## src/rtl/sleep_request_master_pkg.sv

```systemverilog
`default_nettype none
// ============================================================================
// Module      : sleep_request_master_pkg
// Description : Shared event-unit sleep register map, bit indices, FSM states.
// Revision    : 1.0 - initial release
// ============================================================================
package sleep_request_master_pkg;

    localparam int unsigned SLEEP_CTRL_OFFSET   = 32'h0;
    localparam int unsigned SLEEP_STATUS_OFFSET = 32'h4;
    localparam int unsigned SLEEP_CTRL_EN_BIT   = 0;
    localparam int unsigned SLEEP_STATUS_BIT    = 0;

    localparam int unsigned SLEEP_CNT_W = 8;

    typedef logic [2:0] sleep_state_t;

    localparam sleep_state_t ST_IDLE      = 3'd0;
    localparam sleep_state_t ST_WR_SETUP  = 3'd1;
    localparam sleep_state_t ST_WR_ACCESS = 3'd2;
    localparam sleep_state_t ST_GAP       = 3'd3;
    localparam sleep_state_t ST_RD_SETUP  = 3'd4;
    localparam sleep_state_t ST_RD_ACCESS = 3'd5;
    localparam sleep_state_t ST_HOLD      = 3'd6;

endpackage
`default_nettype wire

```

## src/rtl/sleep_request_master.sv

```systemverilog
`default_nettype none
// ============================================================================
// Module      : sleep_request_master
// Description : APB requester that enables core sleep and polls for status.
// Revision    : 1.0 - initial release
// ============================================================================
module sleep_request_master
    import sleep_request_master_pkg::*;
#(
    parameter int                        APB_ADDR_WIDTH = 12,
    parameter logic [APB_ADDR_WIDTH-1:0] BASE_ADDR      = '0,
    parameter int                        POLL_GAP       = 4,
    parameter int                        MAX_POLLS      = 16
) (
    input  logic                      HCLK,
    input  logic                      HRESETn,
    input  logic                      sleep_req_i,
    output logic                      busy_o,
    output logic                      done_o,
    output logic                      err_o,
    output logic [APB_ADDR_WIDTH-1:0] PADDR,
    output logic [31:0]               PWDATA,
    output logic                      PWRITE,
    output logic                      PSEL,
    output logic                      PENABLE,
    input  logic [31:0]               PRDATA,
    input  logic                      PREADY,
    input  logic                      PSLVERR
);

    localparam logic [SLEEP_CNT_W-1:0]    c_poll_gap    = SLEEP_CNT_W'(POLL_GAP);
    localparam logic [SLEEP_CNT_W-1:0]    c_max_polls   = SLEEP_CNT_W'(MAX_POLLS);
    localparam logic [APB_ADDR_WIDTH-1:0] c_ctrl_addr   = BASE_ADDR + APB_ADDR_WIDTH'(SLEEP_CTRL_OFFSET);
    localparam logic [APB_ADDR_WIDTH-1:0] c_status_addr = BASE_ADDR + APB_ADDR_WIDTH'(SLEEP_STATUS_OFFSET);
    localparam logic [31:0]               c_ctrl_wdata  = 32'h1 << SLEEP_CTRL_EN_BIT;

    sleep_state_t             r_state;
    sleep_state_t             w_state_nxt;
    logic [SLEEP_CNT_W-1:0]   r_gap_cnt;
    logic [SLEEP_CNT_W-1:0]   w_gap_nxt;
    logic [SLEEP_CNT_W-1:0]   r_poll_cnt;
    logic [SLEEP_CNT_W-1:0]   w_poll_nxt;
    logic [SLEEP_CNT_W-1:0]   w_poll_inc;
    logic                     r_done;
    logic                     r_err;
    logic                     w_done_nxt;
    logic                     w_err_nxt;
    logic                     w_wr_phase;
    logic                     w_rd_phase;
    logic                     w_unused_prdata;

    // Only the status bit matters; the remaining read data is ignored.
    assign w_unused_prdata = ^PRDATA;

    assign w_poll_inc = (r_poll_cnt == {SLEEP_CNT_W{1'b1}}) ? r_poll_cnt : r_poll_cnt + 1'b1;

    always_comb begin
        w_state_nxt = r_state;
        w_gap_nxt   = r_gap_cnt;
        w_poll_nxt  = r_poll_cnt;
        w_done_nxt  = 1'b0;
        w_err_nxt   = 1'b0;
        case (r_state)
            ST_IDLE: begin
                if (sleep_req_i) begin
                    w_state_nxt = ST_WR_SETUP;
                    w_poll_nxt  = '0;
                end
            end
            ST_WR_SETUP: w_state_nxt = ST_WR_ACCESS;
            ST_WR_ACCESS: begin
                if (PREADY) begin
                    if (PSLVERR) begin
                        w_err_nxt   = 1'b1;
                        w_state_nxt = ST_HOLD;
                    end else begin
                        w_gap_nxt   = c_poll_gap;
                        w_state_nxt = ST_GAP;
                    end
                end
            end
            ST_GAP: begin
                if (r_gap_cnt != '0) begin
                    w_gap_nxt = r_gap_cnt - 1'b1;
                end
                if (r_gap_cnt <= 1) begin
                    w_state_nxt = ST_RD_SETUP;
                end
            end
            ST_RD_SETUP: w_state_nxt = ST_RD_ACCESS;
            ST_RD_ACCESS: begin
                if (PREADY) begin
                    w_poll_nxt = w_poll_inc;
                    // Bus error outranks status, status outranks timeout.
                    if (PSLVERR) begin
                        w_err_nxt   = 1'b1;
                        w_state_nxt = ST_HOLD;
                    end else if (PRDATA[SLEEP_STATUS_BIT]) begin
                        w_done_nxt  = 1'b1;
                        w_state_nxt = ST_HOLD;
                    end else if (w_poll_inc == c_max_polls) begin
                        w_err_nxt   = 1'b1;
                        w_state_nxt = ST_HOLD;
                    end else begin
                        w_gap_nxt   = c_poll_gap;
                        w_state_nxt = ST_GAP;
                    end
                end
            end
            ST_HOLD: begin
                if (!sleep_req_i) begin
                    w_state_nxt = ST_IDLE;
                end
            end
            default: w_state_nxt = ST_IDLE;
        endcase
    end

    always_ff @(posedge HCLK or negedge HRESETn) begin
        if (!HRESETn) begin
            r_state    <= ST_IDLE;
            r_gap_cnt  <= '0;
            r_poll_cnt <= '0;
            r_done     <= 1'b0;
            r_err      <= 1'b0;
        end else begin
            r_state    <= w_state_nxt;
            r_gap_cnt  <= w_gap_nxt;
            r_poll_cnt <= w_poll_nxt;
            r_done     <= w_done_nxt;
            r_err      <= w_err_nxt;
        end
    end

    assign w_wr_phase = (r_state == ST_WR_SETUP) || (r_state == ST_WR_ACCESS);
    assign w_rd_phase = (r_state == ST_RD_SETUP) || (r_state == ST_RD_ACCESS);

    // APB signals decode from state so reset clears them without a clock.
    assign PSEL    = w_wr_phase || w_rd_phase;
    assign PENABLE = (r_state == ST_WR_ACCESS) || (r_state == ST_RD_ACCESS);
    assign PWRITE  = w_wr_phase;
    assign PADDR   = w_wr_phase ? c_ctrl_addr : (w_rd_phase ? c_status_addr : '0);
    assign PWDATA  = w_wr_phase ? c_ctrl_wdata : 32'h0;

    assign busy_o  = (r_state != ST_IDLE) && (r_state != ST_HOLD);
    assign done_o  = r_done;
    assign err_o   = r_err;

endmodule
`default_nettype wire

```

## config.mk

```make
export PLATFORM = ihp-sg13g2
export DESIGN_NAME = sleep_request_master
export DESIGN_NICKNAME = d
export VERILOG_FILES = /design/src/rtl/sleep_request_master_pkg.sv /design/src/rtl/sleep_request_master.sv
export SDC_FILE = /design/constraint.sdc
export NUM_CORES = 1
export LEC_CHECK = 0
export ABC_AREA = 1
export BUFFER_PORTS_ARGS = -buffer_cell sg13g2_buf_2
export CORE_MARGIN = 22
export CORE_UTILIZATION = 48
export CTS_CLUSTER_SIZE = 5
export DETAILED_ROUTE_END_ITERATION = 8
export PLACE_DENSITY = 0.86
export SYNTH_ARGS = -nofsm -noshare
export SYNTH_HDL_FRONTEND = slang
export SYNTH_SLANG_ARGS = --single-unit
```

## constraint.sdc

```tcl
create_clock -name HCLK -period 1.3 [get_ports HCLK]
set_clock_uncertainty 0.15 [all_clocks]
set_input_delay 0.26 -clock HCLK [delete_from_list [all_inputs] [get_ports HCLK]]
set_output_delay 0.26 -clock HCLK [all_outputs]
set_load 0.01 [all_outputs]
```

## After elaboration in Yosys (flattened, before gate mapping)

Index checks and enable logic that the tools add are counted.

- Magnitude comparators: 1
- Add/sub/neg operators: 2
- Multiplexer cells: 36
- Reduce and logical (&&, ||, !) cells: 13
- Eq/ne operators: 19

Operators by type and width:

| operator | count |
|---|---|
| 2-to-1 mux 8 bit | 10 |
| 2-to-1 mux 3 bit | 11 |
| one-hot mux 8 bit (3 select lines) | 1 |
| one-hot mux 3 bit (7 select lines) | 1 |
| inequality test 2 bit (second input constant) | 10 |
| one-hot mux 8 bit (2 select lines) | 1 |
| 2-to-1 mux 1 bit | 11 |
| equality test 3 bit (second input constant) | 3 |
| adder 8 x 1 -> 8 bit (second input constant) | 1 |
| equality test 8 x 5 -> 1 bit (second input constant) | 1 |
| equality test 8 bit (second input constant) | 1 |
| less-or-equal comparator 8 x 1 -> 1 bit (second input constant) | 1 |
| AND reduction 8 bit | 1 |
| nonzero test 8 bit | 1 |
| subtractor 8 x 1 -> 8 bit (second input constant) | 1 |
| equality test 3 x 2 -> 1 bit (second input constant) | 2 |
| nonzero test 3 bit | 2 |
| AND reduction 5 bit | 1 |
| logical OR 1 bit | 4 |
| equality test 3 x 1 -> 1 bit (second input constant) | 1 |
| logical NOT 3 bit | 1 |
| inequality test 3 bit (second input constant) | 1 |
| AND reduction 3 bit | 1 |
| one-hot mux 1 bit (2 select lines) | 1 |
| other kinds (2) | 2 |

- Input port bits: 37
- Logic and storage cells: 76
- Flip-flop bits (word level): 21

## Depth between registers and ports, before layout

Gate-level depths: netlist of the first run.

- Depth in word-level cells: 8
- Gate-level depth with buffers: 10
- Depth with buffers taken out: 10

## Worst setup path after synthesis of the first run

Ideal clock, no wire load.

- Kind: reg-to-reg
- Start: register r_state[2]
- End: register r_gap_cnt[0]
- Required time: 1033 ps
- Path slack: 109 ps
- Buffers on the path: 0
- Cell stages (with the launch flop): 11
- Arrival time: 924 ps
- Cells stage by stage: dfrbpq_1 -> inv_2 -> nor2_2 -> nand2_2 -> nand2_2 -> nand2_1 -> nand2_1 -> nand2_1 -> nor2_2 -> nand2_1 -> nand2_1

- Cells in the longest elaborated chain, start to end: 3

Ends and longest elaborated chain:

| what | line | source |
|---|---|---|
| start: declaration | sleep_request_master.sv:37 | `sleep_state_t r_state;` |
| start signal: assignment | sleep_request_master.sv:127 | `r_state <= w_state_nxt;` |
| equality test 3 bit or equality test 3 x 2 -> 1 bit (tied branches) | sleep_request_master.sv:63 | `case (r_state)` |
| inequality test 2 bit (no line) or nonzero test 3 bit (tied branches) | - |  |
| AND reduction 8 bit (no line) | - |  |
| end signal: assignment | sleep_request_master.sv:128 | `r_gap_cnt <= w_gap_nxt;` |
| end: declaration | sleep_request_master.sv:39 | `logic [SLEEP_CNT_W-1:0] r_gap_cnt;` |

Parallel ways exist; a longest one is shown, timed or not.
A chain may end at the register's enable or synchronous reset.

## Worst setup path after layout of the first run

- Start: register r_state[1]
- End: register r_gap_cnt[7]

Same word-level chain as after synthesis.

==> results of run 1 <==
## synthesized netlist by cell type, types with 2 or more instances
cell              n  share of area
sg13g2_a22oi_1    2         0.0080
sg13g2_nor2_1    15          0.040
sg13g2_buf_1     43           0.11
sg13g2_a21oi_1   13          0.043
sg13g2_o21ai_1    6          0.020
sg13g2_nand2_2    5          0.020
sg13g2_nor3_1     4          0.013
sg13g2_nor2_2     6          0.024
sg13g2_nand3_1    3          0.010
sg13g2_nand2b_1   7          0.023
sg13g2_nor2b_1    4          0.013
sg13g2_xnor2_1    4          0.021
sg13g2_nand2_1   77           0.21
sg13g2_inv_1     17          0.034
sg13g2_inv_2      3         0.0080
sg13g2_dfrbpq_1  21           0.38
## per-stage QoR
step                setup slack [ns]    util  power [mW]
floorplan                     0.1086       -       1.972
global placement             0.03495  0.5466       2.242
detailed placement          -0.01882  0.5466       2.267
CTS                        0.0007049  0.5702       2.584
global route                -0.09217  0.6177       3.139
finish                      0.001643  0.6177       2.947
## routing by layer
metal   track usage  wire [um]  up-vias
Metal5            0          0        -
Metal3      0.06701       1990       57
Metal2       0.1504       3376      592
Metal1            -          -      756
Metal4    0.0003373        286        0
## area by class of cell
| cell class | count | area [um2] | share of cell area |
|---|---|---|---|
| clock buffers | 5 | 72.58 | 0.02185 |
| clock inverters | 3 | 16.33 | 0.004915 |
| inverters | 20 | 119.8 | 0.03605 |
| multi-input cells | 150 | 1343 | 0.4042 |
| flip-flops and latches | 21 | 1038 | 0.3124 |
| tie cells | 42 | 304.8 | 0.09175 |
| repair buffers | 44 | 428.2 | 0.1289 |
## state kept, by name, indices dropped and copies added, names as in the netlist
register,cells
r_poll_cnt,8
err_o,1
r_state,3
r_gap_cnt,8
done_o,1
## kinds of logic (layout without fill, tap and decap cells)
logic type | after synthesis | in the layout | synth area share
other | 1 | 42 | 0.002670
buffers and inverters | 63 | 72 | 0.1569
xor gates and xnor gates | 4 | 4 | 0.02136
and+or+nand+nor | 125 | 125 | 0.3692
DFF | 21 | 21 | 0.3785
AOI/OAI and AO/OA | 21 | 21 | 0.07140
## path summary, 6_finish.rpt
kind,start,to,slack [ns],depth (start not counted)
max,r_state[1],r_gap_cnt[7],0.002,11
max reg2reg,r_state[1],r_gap_cnt[7],0.002,11
min in group asynchronous,HRESETn,r_gap_cnt[1],0.13,1
min,sleep_req_i,r_poll_cnt[7],0.08,2
max in group asynchronous,HRESETn,r_state[2],0.59,2
min reg2reg,r_poll_cnt[3],r_poll_cnt[3],0.16,2
## worst register-to-register path: stages (launching register included)
cell and delay (ns):
sg13g2_dfrbpq_2 0.21, sg13g2_buf_1 0.10, sg13g2_nor2_2 0.06, sg13g2_nand2_2 0.04, sg13g2_buf_2 0.11, sg13g2_a21oi_2 0.05, sg13g2_nor2b_1 0.08, sg13g2_nand2_1 0.10
sg13g2_nor2_2 0.09, sg13g2_buf_8 0.10, sg13g2_nand2_1 0.07, sg13g2_nand2_2 0.04
## where the power goes
group	internal, mW	switching [mW]
registers	1.15	0.103
clock network	0.149	0.145
logic	0.623	0.777
## repair_timing
item                                    in CTS  in global routing
gates resized for setup                      4                 33
setup buffers                                4                 11
hold buffers                                 0                  0
pin swaps                                    4                  8
endpoints found under the setup margin      11                 22
==> results.cfg, run 1 <==
[detailed_routing]
detail_route.drc_violations = 0
drt_pass1_iterations = 4
finalWirelength_um = 5653
detail_route.wl_per_cell_um = 19.84
via_count = 1405
initialDrtViolationCount = 90
route.antenna.remaining_nets = 0
avgViaCountPerCell = 4.930

[layout]
final_cells = 285
commonest_non_fill_non_tap_cells_in_the_layout = sg13g2_nand2_1, sg13g2_tielo, sg13g2_buf_1
ratio_of_cells_with_drive_above_1_in_the_final_layout = 0.2526
finalInstanceArea_mm2 = 0.003322
num-nets-final = 321
syn2layout_area_growth_pct = 22.23
insertedDiodeCount = 0
mostFrequentLayoutCell = sg13g2_nand2_1
n_fill_cell = 295

[clock_tree]
cts_buffers = 5
cts_tree = done
numClockSinks = 21
clkLatencyLatePin_ns = 0.19
clock_tree.htree_level_count = 2
clkSlewWorstSetupHoldPaths_ns = 0.04
cts-root-to-sink-buffers = 2
clockRootBuffer = sg13g2_buf_4

[run]
max_cap_violations = 0

[power]
power_density_over_the_cells_mw_per_mm2 = 887.1
total_leakage_power_nw = 144.8
ir_drop_mv = 5.218

[timing]
setup-tns-final_ns = 0
max_slew_violation_count = 0
drv_fanout = 0
final_cycle_utilization_of_the_critical_path = 0.9987
setup_viol = 0
tightest_slew_ns = 0.2137
max_clock_freq_mhz = 770.2
fin_hold_ws_ns = 0.08171
timing_hold_violations_final = 0
period_needed_ns = 1.298
rsz_0062_raised_after_global_routing = true
relSlewSlack = 0.9148

[critical_path]
worst_setup_path_end_kind = flop
worst_path_largest_cell_delay_ns = 0.21
critical_path_peak_fanout = 8
timing.critical_path.cells = buf_1 > nor2_2 > nand2_2 > buf_2 > a21oi_2 > nor2b_1 > nand2_1 > nor2_2 > buf_8 > nand2_1 > nand2_2
setup.worst_path.class = reg2reg
critPathLaunchType = flop
worst-endpoint-arrival_ns = 1.23
critical_path_buf_inv_count = 3
worst_ep_required_time_ns = 1.23
crit_path_top_delay_cell = sg13g2_dfrbpq_2
cell_family_contributing_the_most_delay_on_the_critical_path = simple AND/OR/NAND/NOR gates

[synthesis]
synthFlopType = sg13g2_dfrbpq_1
syn_area_mm2 = 0.002718
synth.yosys.seq_area_share = 0.3785
yosys_register_bits = 21
yosysWarnings = 1
synth_unique_cells = 21
syn_inst = 235
syn_avg_cell_area_um2 = 11.57

[die]
placementRows = 19
start_util = 0.5054
fp.dieW_um = 119.3
core_mm2 = 0.005378
die_area_mm2 = 0.01422
n_tap_cell = 0
boundaryPins = 87
y_dimension_of_the_die_um = 119.3

[global_routing]
tot_gr_track_use = 0.05168
first_global_vias = 1321
grt_max_degree = 9
initial_antenna_violation_count = 0
first_pass_grt_wire_length_um = 8092
gr-total-overflow = 0

[place]
postPlaceCellArea_mm2 = 0.002939
post-place-cells = 262
routability_cong = 0.5062
dp.final_hpwl_um = 4194
io_buffers = 13

[status]
outcome = completed

[worst_hold_path]
timing.hold.worst.class = in2reg
Power figures use the tool's default switching activity.
==> run 2, diff against run 1 <==
--- a/config.mk
+++ b/config.mk
@@ -12,6 +12,7 @@
 export CTS_CLUSTER_SIZE = 5
 export DETAILED_ROUTE_END_ITERATION = 8
 export PLACE_DENSITY = 0.86
+export RECOVER_POWER = 50
 export SYNTH_ARGS = -nofsm -noshare
 export SYNTH_HDL_FRONTEND = slang
 export SYNTH_SLANG_ARGS = --single-unit
==> run 2 against run 1 <==
Against the previous run: critical path depth did not move; maximum frequency did not move; combinational power is essentially flat; non-clock buffer count stayed put; largest power group unchanged.
==> results.cfg, run 2 (synthesis results as in run 1) <==
[status]
outcome = completed

[timing]
setup_viol = 0
period_needed_ns = 1.298
timing_hold_violations_final = 0
relSlewSlack = 0.9144
tightest_slew_ns = 0.2146
max_slew_violation_count = 0
setup-tns-final_ns = 0
drv_fanout = 0
rsz_0062_raised_after_global_routing = true
final_cycle_utilization_of_the_critical_path = 0.9987
max_clock_freq_mhz = 770.2

[power]
power_mw = 2.946
ir_drop_mv = 5.218
total_leakage_power_nw = 144.7
power_density_over_the_cells_mw_per_mm2 = 887.4

[clock_tree]
cts-root-to-sink-buffers = 2
numClockSinks = 21
clkSlewWorstSetupHoldPaths_ns = 0.04
clkLatencyLatePin_ns = 0.19
cts_tree = done
clock_tree.htree_level_count = 2
cts_buffers = 5
clockRootBuffer = sg13g2_buf_4

[detailed_routing]
top_layer = Metal4
wl_metal2_um = 3376
drt_pass1_iterations = 4
avgViaCountPerCell = 4.926
initialDrtViolationCount = 90
via_count = 1404
route.antenna.remaining_nets = 0
detail_route.wl_per_cell_um = 19.83
metal3_wirelength_um = 1988
finalWirelength_um = 5651
detail_route.drc_violations = 0
metal4WireLength_um = 286

[place]
routability_cong = 0.5062
io_buffers = 13
dp.final_hpwl_um = 4194

[critical_path]
worst_setup_path_end_kind = flop
worst_ep_required_time_ns = 1.23
worst_r2r_startpoint = r_state[1]
critPathLaunchType = flop
timing.rr.end = r_gap_cnt[7]
critPathLaunch = r_state[1]
critical_path_peak_fanout = 8
worst-endpoint-arrival_ns = 1.23
timing.reg2reg.setup_slack_ns = 0.002
r2r_cells = 11
setup.worst_path.class = reg2reg
crit_end = r_gap_cnt[7]

[layout]
n_fill_cell = 296
insertedDiodeCount = 0
syn2layout_area_growth_pct = 22.16
post-route-util = 0.6174
mostFrequentLayoutCell = sg13g2_nand2_1
ratio_of_cells_with_drive_above_1_in_the_final_layout = 0.2491
commonest_non_fill_non_tap_cells_in_the_layout = sg13g2_nand2_1, sg13g2_tielo, sg13g2_buf_1
reg.largest.list = r_gap_cnt (8), r_poll_cnt (8), r_state (3)
num-nets-final = 321

[die]
placementRows = 19
die_area_mm2 = 0.01422
n_tap_cell = 0
y_dimension_of_the_die_um = 119.3
start_util = 0.5054
boundaryPins = 87
fp.dieW_um = 119.3
core_mm2 = 0.005378

[global_routing]
gr-total-overflow = 0
tot_gr_track_use = 0.05168
initial_antenna_violation_count = 0
grt_max_degree = 9
first_global_vias = 1321
first_pass_grt_wire_length_um = 8092

[worst_hold_path]
worst_hold_startpoint = sleep_req_i
timing.hold.worst.class = in2reg

[run]
max_cap_violations = 0
run 2: cell count changes in the layout (fill, tap and decap cells not counted):
cell,change
sg13g2_buf_1,+1
sg13g2_buf_2,-1
run 2: per-layer routing:
layer | track usage | up-vias
Metal5 | 0 | -
Metal4 | 0.0003373 | 0
Metal3 | 0.06701 | 57
Metal2 | 0.1504 | 591
Metal1 | - | 756
run 2: how the worst min path moves through the flow:
stage | endpoint | depth (start not counted)
after global placement | r_poll_cnt[3] | 2
final | r_poll_cnt[7] | 2
after detailed placement | r_poll_cnt[3] | 2
after floorplan | r_poll_cnt[3] | 2
after CTS | r_poll_cnt[7] | 2
after global routing | done_o | 2
run 2: cell type report:
type                    count  area, um2  area share
repair buffers             44      426.4      0.1284
inverters                  20      119.8     0.03607
clock buffers               5      72.58     0.02186
clock inverters             3      16.33    0.004918
multi-input cells         150       1343      0.4044
flip-flops and latches     21       1038      0.3126
tie cells                  42      304.8     0.09180
run 2: power breakdown:
part | internal (mW) | total (mW) | switching, mW
Sequential | 1.15 | 1.25 | 0.103
Clock | 0.148 | 0.293 | 0.145
Combinational | 0.623 | 1.40 | 0.776
Total | 1.92 | 2.95 | 1.02
run 2: repair_timing:
item | 4_1_cts | 5_1_grt
pin swaps | 4 | 8
endpoints found under the setup margin | 11 | 22
gates resized for setup | 4 | 33
hold buffers | 0 | 0
setup buffers | 4 | 11
run 2: worst max-delay path: stages (launching register included):
cell and delay, ns:
sg13g2_dfrbpq_2 0.21, sg13g2_buf_1 0.10, sg13g2_nor2_2 0.06, sg13g2_nand2_2 0.04, sg13g2_buf_2 0.11, sg13g2_a21oi_2 0.05
sg13g2_nor2b_1 0.08, sg13g2_nand2_1 0.10, sg13g2_nor2_2 0.09, sg13g2_buf_8 0.10, sg13g2_nand2_1 0.07, sg13g2_nand2_2 0.04
run 2: stage by stage:
stage,hold slack (ns),instance area [um2],worst slack [ns],instances
2_1_floorplan,0.1213,3016,0.1086,276
3_3_place_gp,0.1387,2939,0.03495,262
3_5_place_dp,0.1383,2939,-0.01882,262
4_1_cts,0.07199,3066,0.0007049,274
5_1_grt,0.08276,3320,-0.09217,285
6_report,0.08171,3320,0.001643,285
==> run 3, diff against run 2 <==
--- a/config.mk
+++ b/config.mk
@@ -7,11 +7,12 @@
 export LEC_CHECK = 0
 export ABC_AREA = 1
 export BUFFER_PORTS_ARGS = -buffer_cell sg13g2_buf_2
+export CAP_MARGIN = 10
 export CORE_MARGIN = 22
-export CORE_UTILIZATION = 48
+export CORE_UTILIZATION = 51
 export CTS_CLUSTER_SIZE = 5
 export DETAILED_ROUTE_END_ITERATION = 8
-export PLACE_DENSITY = 0.86
+export PLACE_DENSITY = 0.91
 export RECOVER_POWER = 50
 export SYNTH_ARGS = -nofsm -noshare
 export SYNTH_HDL_FRONTEND = slang
==> constraint.sdc (replaced) <==
create_clock -name HCLK -period 1.51 [get_ports HCLK]
set_clock_uncertainty 0.15 [all_clocks]
set_input_delay 0.302 -clock HCLK [delete_from_list [all_inputs] [get_ports HCLK]]
set_output_delay 0.302 -clock HCLK [all_outputs]
set_load 0.01 [all_outputs]
==> run 3 against run 2 <==
Against the previous run: total power decreased by 27%; sequential cell count unchanged; setup slack improved by 0.14 ns; critical path depth decreased by 4; register-to-register slack improved by 0.14 ns; combinational power decreased by 42%; critical path type is now reg2out; largest cell class unchanged; largest power group is now sequential cells.
==> results.cfg, run 3 (synthesis results as in run 1) <==
[status]
outcome = completed

[critical_path]
crit_path_top_delay_cell = sg13g2_dfrbpq_2
timing.critical_path.cells = inv_1 > nor2_2 > nand2_1 > inv_1 > a21oi_1 > inv_1 > buf_2
timing.reg2reg.setup_slack_ns = 0.14
critical-path-top-cell-by-count = sg13g2_inv_1
crit_end = PWRITE
timing.rr.end = r_gap_cnt[7]
critPathLaunchType = flop
worst_setup_path_end_kind = output port
setup.worst_path.class = reg2out
cell_family_contributing_the_most_delay_on_the_critical_path = buffers and inverters
critical_path_buf_inv_count = 4
worst_ep_required_time_ns = 1.06
worst-endpoint-arrival_ns = 0.92
critical_path_peak_fanout = 5
worst_r2r_startpoint = r_poll_cnt[0]
worst_path_largest_cell_delay_ns = 0.21
worstSetupPathDepth = 7
critPathLaunch = r_state[1]
r2r_cells = 8

[timing]
setup-tns-final_ns = 0
rsz_0062_raised_after_global_routing = false
timing_hold_violations_final = 0
max_clock_freq_mhz = 729.7
period_needed_ns = 1.370
setup_viol = 0
relSlewSlack = 0.9123
drv_fanout = 0
tightest_slew_ns = 0.2199
max_slew_violation_count = 0
setup_slack_ns = 0.1395
final_cycle_utilization_of_the_critical_path = 0.9076

[layout]
reg.largest.list = r_gap_cnt (8), r_poll_cnt (8), r_state (3)
num-nets-final = 296
n_fill_cell = 307
mostFrequentLayoutCell = sg13g2_nand2_1
insertedDiodeCount = 0
syn2layout_area_growth_pct = 8.879
commonest_non_fill_non_tap_cells_in_the_layout = sg13g2_nand2_1, sg13g2_tielo, sg13g2_inv_1
final_cells = 260
ratio_of_cells_with_drive_above_1_in_the_final_layout = 0.1308

[global_routing]
tot_gr_track_use = 0.05128
grt_max_degree = 9
gr-total-overflow = 0
first_global_vias = 1204
first_pass_grt_wire_length_um = 7653
initial_antenna_violation_count = 0

[clock_tree]
cts_tree = done
numClockSinks = 21
cts-root-to-sink-buffers = 2
clkLatencyLatePin_ns = 0.19
cts_buffers = 5
clkSlewWorstSetupHoldPaths_ns = 0.04
clockRootBuffer = sg13g2_buf_4
clock_tree.htree_level_count = 2

[power]
power_mw = 2.161
ir_drop_mv = 11.40
power_density_over_the_cells_mw_per_mm2 = 730.4
total_leakage_power_nw = 148.8

[place]
post-place-cells = 251
dp.final_hpwl_um = 3950
placement.setup.worst_slack_ns = 0.1123
routability_cong = 0.5379
io_buffers = 13

[die]
core_mm2 = 0.005206
n_tap_cell = 0
start_util = 0.5221
die_area_mm2 = 0.01369
y_dimension_of_the_die_um = 117
fp.dieW_um = 117
boundaryPins = 87
placementRows = 19

[detailed_routing]
detail_route.wl_per_cell_um = 18.73
finalWirelength_um = 4870
via_count = 1248
initialDrtViolationCount = 53
route.antenna.remaining_nets = 0
avgViaCountPerCell = 4.800
detail_route.drc_violations = 0
drt_pass1_iterations = 5

[worst_hold_path]
timing.hold.worst.class = in2reg

[run]
max_cap_violations = 0
run 3: per-stage QoR:
stage               hold slack, ns  utilization  cell area (um2)
finish                      0.1023       0.5685             2959
global route               0.09253       0.5685             2959
CTS                        0.09847       0.5661             2947
detailed placement          0.1444       0.5490             2858
global placement            0.1343       0.5490             2858
floorplan                   0.1213            -             3016
run 3: area by class of cell:
type | count | area [um2] | share of cell area
flip-flops and latches | 21 | 1032 | 0.3489
inverters | 20 | 114.3 | 0.03863
clock buffers | 5 | 72.58 | 0.02452
repair buffers | 19 | 163.3 | 0.05518
tie cells | 42 | 304.8 | 0.1030
clock inverters | 3 | 16.33 | 0.005518
multi-input cells | 150 | 1256 | 0.4243
run 3: worst min-delay path by stage:
stage / startpoint / endpoint / slack, ns / cells after the start
after detailed placement: r_gap_cnt[7] / r_gap_cnt[7] / 0.14 / 2
after CTS: PSLVERR / done_o / 0.1 / 2
after global placement: r_poll_cnt[3] / r_poll_cnt[3] / 0.13 / 2
after global routing: PSLVERR / done_o / 0.09 / 2
final: PSLVERR / done_o / 0.10 / 2
after floorplan: r_poll_cnt[3] / r_poll_cnt[3] / 0.12 / 2
run 3: report_power, final:
| group | switching, mW | total (mW) | internal (mW) |
|---|---|---|---|
| combinational | 0.509 | 0.819 | 0.310 |
| clock | 0.133 | 0.262 | 0.128 |
| sequential | 0.0942 | 1.08 | 0.987 |
| total | 0.737 | 2.16 | 1.42 |
run 3: timing repair:
action,4_1_cts,5_1_grt
setup buffers,0,1
hold buffers,0,0
endpoints found under the setup margin,0,6
resized for setup,0,2
run 3: metal layers:
metal,GRT usage,vias up,wire length (um)
Metal5,0,-,0
Metal4,0,0,73
Metal3,0.06796,17,1870
Metal2,0.1478,525,2925
Metal1,-,706,-
